**config.mk**
```make
export PLATFORM = ihp-sg13g2
export DESIGN_NAME = mem_access
export DESIGN_NICKNAME = d
export VERILOG_FILES = /design/src/rtl/mem_access.sv
export SDC_FILE = /design/constraint.sdc
export NUM_CORES = 1
export LEC_CHECK = 0
export BUFFER_PORTS_ARGS = -buffer_cell sg13g2_buf_2
export CORE_AREA = 18 18 206 209
export CTS_BUF_LIST = sg13g2_buf_8
export CTS_CLUSTER_DIAMETER = 150
export DETAILED_ROUTE_END_ITERATION = 8
export DIE_AREA = 0 0 224 227
export MAX_ROUTING_LAYER = Metal4
export PLACE_DENSITY = 0.79
export SETUP_SLACK_MARGIN = 0.5
export SKIP_LAST_GASP = 1
export SYNTH_ARGS = -nofsm -noshare
export SYNTH_HDL_FRONTEND = slang
export SYNTH_SLANG_ARGS = --single-unit
```
**constraint.sdc**
```tcl
create_clock -name clk -period 1.2 [get_ports clk]
set_input_delay 0.24 -clock clk [delete_from_list [all_inputs] [get_ports clk]]
set_output_delay 0.24 -clock clk [all_outputs]
set_load 0.005 [all_outputs]
```
**src/rtl/mem_access.sv**
```systemverilog
// MEM stage data-memory access unit: issues one request per load/store, waits for dm_ready
// (bounded by TIMEOUT) and produces the registered MEM_WB writeback with lane-extracted data.
module mem_access #(
  parameter int unsigned TIMEOUT = 255
) (
  input  logic        clk,
  input  logic        rst,
  input  logic [31:0] in_pc,
  input  logic [3:0]  in_mem_op,
  input  logic [31:0] in_mem_addr,
  input  logic [31:0] in_mem_data,
  input  logic        in_we,
  input  logic [4:0]  in_write_reg,
  input  logic [31:0] in_write_data,
  output logic        dm_req,
  output logic        dm_wen,
  output logic [31:0] dm_addr,
  output logic [31:0] dm_wdata,
  output logic [3:0]  dm_be,
  input  logic [31:0] dm_rdata,
  input  logic        dm_ready,
  output logic [31:0] wb_pc,
  output logic        wb_we,
  output logic [4:0]  wb_write_reg,
  output logic [31:0] wb_write_data,
  output logic        stall_req,
  output logic        misalign_exc,
  output logic        bus_err
);

  localparam logic [3:0] OpLb  = 4'd1;
  localparam logic [3:0] OpLh  = 4'd2;
  localparam logic [3:0] OpLw  = 4'd3;
  localparam logic [3:0] OpLbu = 4'd4;
  localparam logic [3:0] OpLhu = 4'd5;
  localparam logic [3:0] OpSb  = 4'd6;
  localparam logic [3:0] OpSh  = 4'd7;
  localparam logic [3:0] OpSw  = 4'd8;

  // Counter value seen on the last BUSY cycle before the access is aborted.
  localparam logic [7:0] CntLast = 8'(TIMEOUT - 1);

  typedef enum logic {StIdle, StBusy} state_e;

  state_e      state_q;
  logic [7:0]  cnt_q;
  logic [3:0]  op_q;
  logic [31:0] addr_q;
  logic [31:0] data_q;
  logic [31:0] pc_q;
  logic        we_q;
  logic [4:0]  reg_q;

  logic        in_is_mem;
  logic        in_misalign;
  logic        busy;
  logic        is_load_q;
  logic        is_store_q;
  logic        timeout_hit;
  logic [7:0]  lane_byte;
  logic [15:0] lane_half;
  logic [31:0] load_data;

  assign in_is_mem   = (in_mem_op >= OpLb) && (in_mem_op <= OpSw);
  assign in_misalign = (((in_mem_op == OpLh) || (in_mem_op == OpLhu) || (in_mem_op == OpSh)) &&
                        in_mem_addr[0]) ||
                       (((in_mem_op == OpLw) || (in_mem_op == OpSw)) &&
                        (in_mem_addr[1:0] != 2'b00));

  assign busy        = (state_q == StBusy);
  assign is_load_q   = (op_q >= OpLb) && (op_q <= OpLhu);
  assign is_store_q  = (op_q >= OpSb) && (op_q <= OpSw);
  assign timeout_hit = (cnt_q == CntLast);

  // On the expiring cycle the stall drops so upstream advances in step with the abort.
  assign stall_req = busy ? (!dm_ready && !timeout_hit) : (in_is_mem && !in_misalign);

  assign dm_req  = busy;
  assign dm_wen  = busy && is_store_q;
  assign dm_addr = busy ? {addr_q[31:2], 2'b00} : 32'h0;

  always_comb begin
    dm_be    = 4'h0;
    dm_wdata = 32'h0;
    if (busy) begin
      unique case (op_q)
        OpSb: begin
          dm_be    = 4'b0001 << addr_q[1:0];
          dm_wdata = {4{data_q[7:0]}};
        end
        OpSh: begin
          dm_be    = addr_q[1] ? 4'b1100 : 4'b0011;
          dm_wdata = {2{data_q[15:0]}};
        end
        OpSw: begin
          dm_be    = 4'b1111;
          dm_wdata = data_q;
        end
        default: dm_be = 4'b1111;
      endcase
    end
  end

  assign lane_byte = dm_rdata[{addr_q[1:0], 3'b000} +: 8];
  assign lane_half = dm_rdata[{addr_q[1], 4'b0000} +: 16];

  always_comb begin
    load_data = dm_rdata;
    unique case (op_q)
      OpLb:    load_data = {{24{lane_byte[7]}}, lane_byte};
      OpLh:    load_data = {{16{lane_half[15]}}, lane_half};
      OpLbu:   load_data = {24'h0, lane_byte};
      OpLhu:   load_data = {16'h0, lane_half};
      default: load_data = dm_rdata;
    endcase
  end

  always_ff @(posedge clk or negedge rst) begin
    if (!rst) begin
      state_q       <= StIdle;
      cnt_q         <= 8'h0;
      op_q          <= 4'h0;
      addr_q        <= 32'h0;
      data_q        <= 32'h0;
      pc_q          <= 32'h0;
      we_q          <= 1'b0;
      reg_q         <= 5'h0;
      wb_pc         <= 32'h0;
      wb_we         <= 1'b0;
      wb_write_reg  <= 5'h0;
      wb_write_data <= 32'h0;
      misalign_exc  <= 1'b0;
      bus_err       <= 1'b0;
    end else begin
      misalign_exc <= 1'b0;
      bus_err      <= 1'b0;
      case (state_q)
        StIdle: begin
          wb_pc         <= in_pc;
          wb_write_reg  <= in_write_reg;
          wb_write_data <= in_write_data;
          if (in_misalign) begin
            wb_we        <= 1'b0;
            misalign_exc <= 1'b1;
          end else if (in_is_mem) begin
            wb_we   <= 1'b0;
            op_q    <= in_mem_op;
            addr_q  <= in_mem_addr;
            data_q  <= in_mem_data;
            pc_q    <= in_pc;
            we_q    <= in_we;
            reg_q   <= in_write_reg;
            cnt_q   <= 8'h0;
            state_q <= StBusy;
          end else begin
            wb_we <= in_we;
          end
        end
        StBusy: begin
          if (dm_ready) begin
            state_q       <= StIdle;
            wb_pc         <= pc_q;
            wb_we         <= is_load_q && we_q;
            wb_write_reg  <= reg_q;
            wb_write_data <= load_data;
          end else if (timeout_hit) begin
            state_q <= StIdle;
            wb_we   <= 1'b0;
            bus_err <= 1'b1;
          end else begin
            cnt_q <= cnt_q + 8'd1;
            wb_we <= 1'b0;
          end
        end
        default: state_q <= StIdle;
      endcase
    end
  end

endmodule

```
==> impl_summary.log <==
[metrics] commonest cells after routing, fill and taps aside: sg13g2_buf_2, sg13g2_dfrbpq_1, sg13g2_buf_1, sg13g2_mux2_1, sg13g2_a21oi_1
[metrics] outcome: complete, but fails checks
[metrics] router iterations before antenna repair: 5
[metrics] starting density of the core: 0.473
[metrics] Final Critical Period: 1450 ps
[metrics] Metal3 capacity usage during global routing: 0.167
[metrics] H-tree depth: 5
[metrics] busiest layer in global routing: Metal2
[metrics] launching element of the worst setup path: op_q[0]
[metrics] main combinational cell family by area after synthesis: simple AND/OR/NAND/NOR gates
[metrics] post-detailed-placement cell area: 0.0209 mm²
[metrics] failing checks: max-fanout violations, negative setup slack
[metrics] total clock buffers created by CTS: 49
[metrics] Nets: 1626
[metrics] number of placed cells counting well taps: 1316
[metrics] Tap Count: 0
[metrics] routed vias: 8683
[metrics] XOR/XNOR share of the synthesized area: 0.00260
[metrics] Fmax: 691 MHz
[metrics] Reg2Reg Launch Point: cnt_q[2]
[metrics] area share of and/or/nand/nor cells after synthesis: 0.144
[metrics] CTS max path bufs: 3
[metrics] leading post-synthesis cells by cell area: sg13g2_dfrbpq_1, sg13g2_mux2_1, sg13g2_a21oi_1
[metrics] largest net degree at the start of global routing: 17
[metrics] number of flip-flops and latches in the synthesized netlist: 187
[metrics] slew of the pin with the lowest slew margin: 250 ps
[metrics] power density over cell area: 953 mW/mm²
[metrics] chip width: 224 µm
[metrics] PortBufs: 313
[metrics] fraction of the mapped netlist area in compound gates: 0.120
[metrics] required time of the critical path: 960 ps
[metrics] global-route wire length before repair: 63600 µm
[metrics] number of primary I/O pins: 316
[metrics] Avg Inst Size Synth: 18.9 µm²
[metrics] Post-synth top flop: sg13g2_dfrbpq_1
[metrics] post-synthesis mux area share: 0.138
[metrics] type of element launching the critical path: flop
[metrics] ANT cells: 0
[metrics] number of clock sinks: 187
[metrics] number of remaining DRC errors: 0
[metrics] Metal2 layer usage reported by global route: 0.272
[metrics] clock network latency to the later pin of the worst-skew pair: 310 ps
[metrics] top cell type by total area after synthesis: sg13g2_dfrbpq_1
[metrics] global routing Metal4 resource utilization: 0.00313
[metrics] Leakage: 950 nW
[metrics] worst slew margin relative to its limit: 0.900
[metrics] post-synthesis cell count: 888
[metrics] post-route standard cell area excluding fillers: 0.0242 mm²
[metrics] RSZ-0062 raised after global routing: yes
[metrics] number of maximum-capacitance constraint violations: 0
[metrics] R2R Path End: cnt_q[0]
[metrics] depth of the worst register-to-register path: 14
[metrics] largest fanout on the critical path: 8
[metrics] number of slew-limit violations in the final report: 0
[metrics] Hold/Removal Path Class: primary input to flop
[metrics] worst reg-to-reg setup slack: -210 ps
[metrics] share of the synthesized area in the top cell type: 0.546
[metrics] number of hold violations in the final report: 0
[metrics] CTS tree: built
[metrics] Post-DP HPWL: 32600 µm
[metrics] area enclosed by the die boundary: 0.0508 mm²
[metrics] die outline height: 227 µm
[metrics] number of routed nets with antenna violations: 0
[metrics] Data arrival, critical path: 1210 ps
[metrics] All-Layer GR Usage: 0.149
[metrics] Wirelength per Cell: 29.6 µm
[metrics] pins over their fanout limit: 1
[metrics] cell area after synthesis: 0.0168 mm²
[metrics] WL final: 43100 µm
[metrics] peak supply drop: 16.7 mV
[metrics] final estimated routing congestion in global placement: 0.741
[metrics] final core utilization: 0.683
[metrics] detailed router's first-iteration violation count: 597
[metrics] final cycle utilization of the critical path: 1.21
[metrics] fin worst setup slack: -246 ps
[metrics] root buffer cell: sg13g2_buf_8
[metrics] Finished Layout Cells: 1457
[metrics] area added between synthesis and finish: 44.4%
[metrics] final worst clock skew: 6.23 ps
[metrics] sort of element at the end of the critical path: output pin
[metrics] vias per cell: 5.96
[metrics] most common library cell in the layout ignoring fill and taps: sg13g2_buf_2
[metrics] via count of the first global-routing pass: 8902
[metrics] count of endpoints failing setup in the final report: 88
[metrics] number of core rows: 50
[metrics] count of yosys warnings during synthesis: 1
[metrics] proportion of synthesized chip area in sequential cells: 0.546
[metrics] antenna violations before repair: 0
[metrics] final hold slack: 104 ps
[metrics] termination of the worst setup path: dm_wdata[7]
[metrics] path type of the worst setup path: flop to output pin
[metrics] share of post-route cells with drive strength above 1: 0.395
[metrics] count of different cell masters after synthesis: 33
[metrics] core outline area: 0.0355 mm²
[metrics] global-route congestion overflow total: 0
[metrics] clock input transition at the sequential cells of the worst setup and hold paths: 30 ps
==> cell type report <==
cell class | instances | area (µm²)
Fill cell | 1549 | 11300
Sequential cell | 187 | 9180
Multi-Input combinational cell | 623 | 7130
Timing Repair Buffer | 582 | 6640
Clock buffer | 49 | 1160
Inverter | 8 | 61.7
Clock inverter | 6 | 32.7
Tie cell | 2 | 14.5
==> critical path, stage by stage (launching register included) <==
cell and delay, ps:
sg13g2_dfrbpq_2 190, sg13g2_or2_1 130, sg13g2_nor3_2 100, sg13g2_buf_8 110
sg13g2_nor2_2 40, sg13g2_nor2_2 80, sg13g2_buf_1 90, sg13g2_and2_1 90
sg13g2_buf_2 80
==> metrics by stage <==
stage               setup TNS [ps]  worst slack [ps]  power, mW
finish                      -10230              -246       23.1
global route                -18460              -335       24.0
CTS                         -10020              -263       22.4
detailed placement          -13920              -177       16.9
global placement            -10250              -136       16.7
floorplan                        0              56.5       15.1
==> metal layers <==
metal	routed length [µm]	vias to the layer above
Metal1	-	4360
Metal2	22800	4047
Metal5	0	-
Metal4	1640	0
Metal3	18700	276
==> how the worst min path moves through the flow <==
stage	from	end	slack, ps	cells after the start
2_1_floorplan	wb_write_data[0]	wb_write_data[0]	270	2
3_3_place_gp	wb_write_data[1]	wb_write_data[1]	280	2
3_5_place_dp	wb_write_data[1]	wb_write_data[1]	280	2
4_1_cts	in_pc[25]	wb_pc[25]	80	3
5_1_grt	in_write_reg[4]	wb_write_reg[4]	80	3
6_report	in_pc[25]	wb_pc[25]	100	3
==> cell usage after synthesis (6+ instances only) <==
library cell	count
sg13g2_a21o_1	6
sg13g2_a21oi_1	128
sg13g2_a221oi_1	12
sg13g2_a22oi_1	18
sg13g2_and2_1	51
sg13g2_buf_1	39
sg13g2_buf_2	14
sg13g2_buf_4	7
sg13g2_buf_8	7
sg13g2_dfrbpq_1	187
sg13g2_inv_1	7
sg13g2_mux2_1	128
sg13g2_nand2_1	67
sg13g2_nand3_1	9
sg13g2_nor2_1	58
sg13g2_nor2b_1	42
sg13g2_o21ai_1	45
sg13g2_or2_1	31
==> repair_timing <==
action                     in CTS  in global routing
hold buffers                    0                  0
pin swaps                      23                 25
cloned                          0                  0
resized for setup              80                110
setup buffers                  60                 26
setup endpoints to repair     327                328
==> logic make-up after synthesis <==
logic type | after synthesis
simple gates | 283
compound gates | 209
flops | 187
mux | 128
buf+inv | 77
xor+xnor | 3
other cells | 1
==> power breakdown <==
| group | total, mW | internal, mW | switching [mW] |
|---|---|---|---|
| registers | 11.7 | 10.9 | 0.793 |
| clock network | 4.81 | 3.01 | 1.81 |
| logic | 6.58 | 3.87 | 2.71 |
Power figures use the tool's default switching activity.
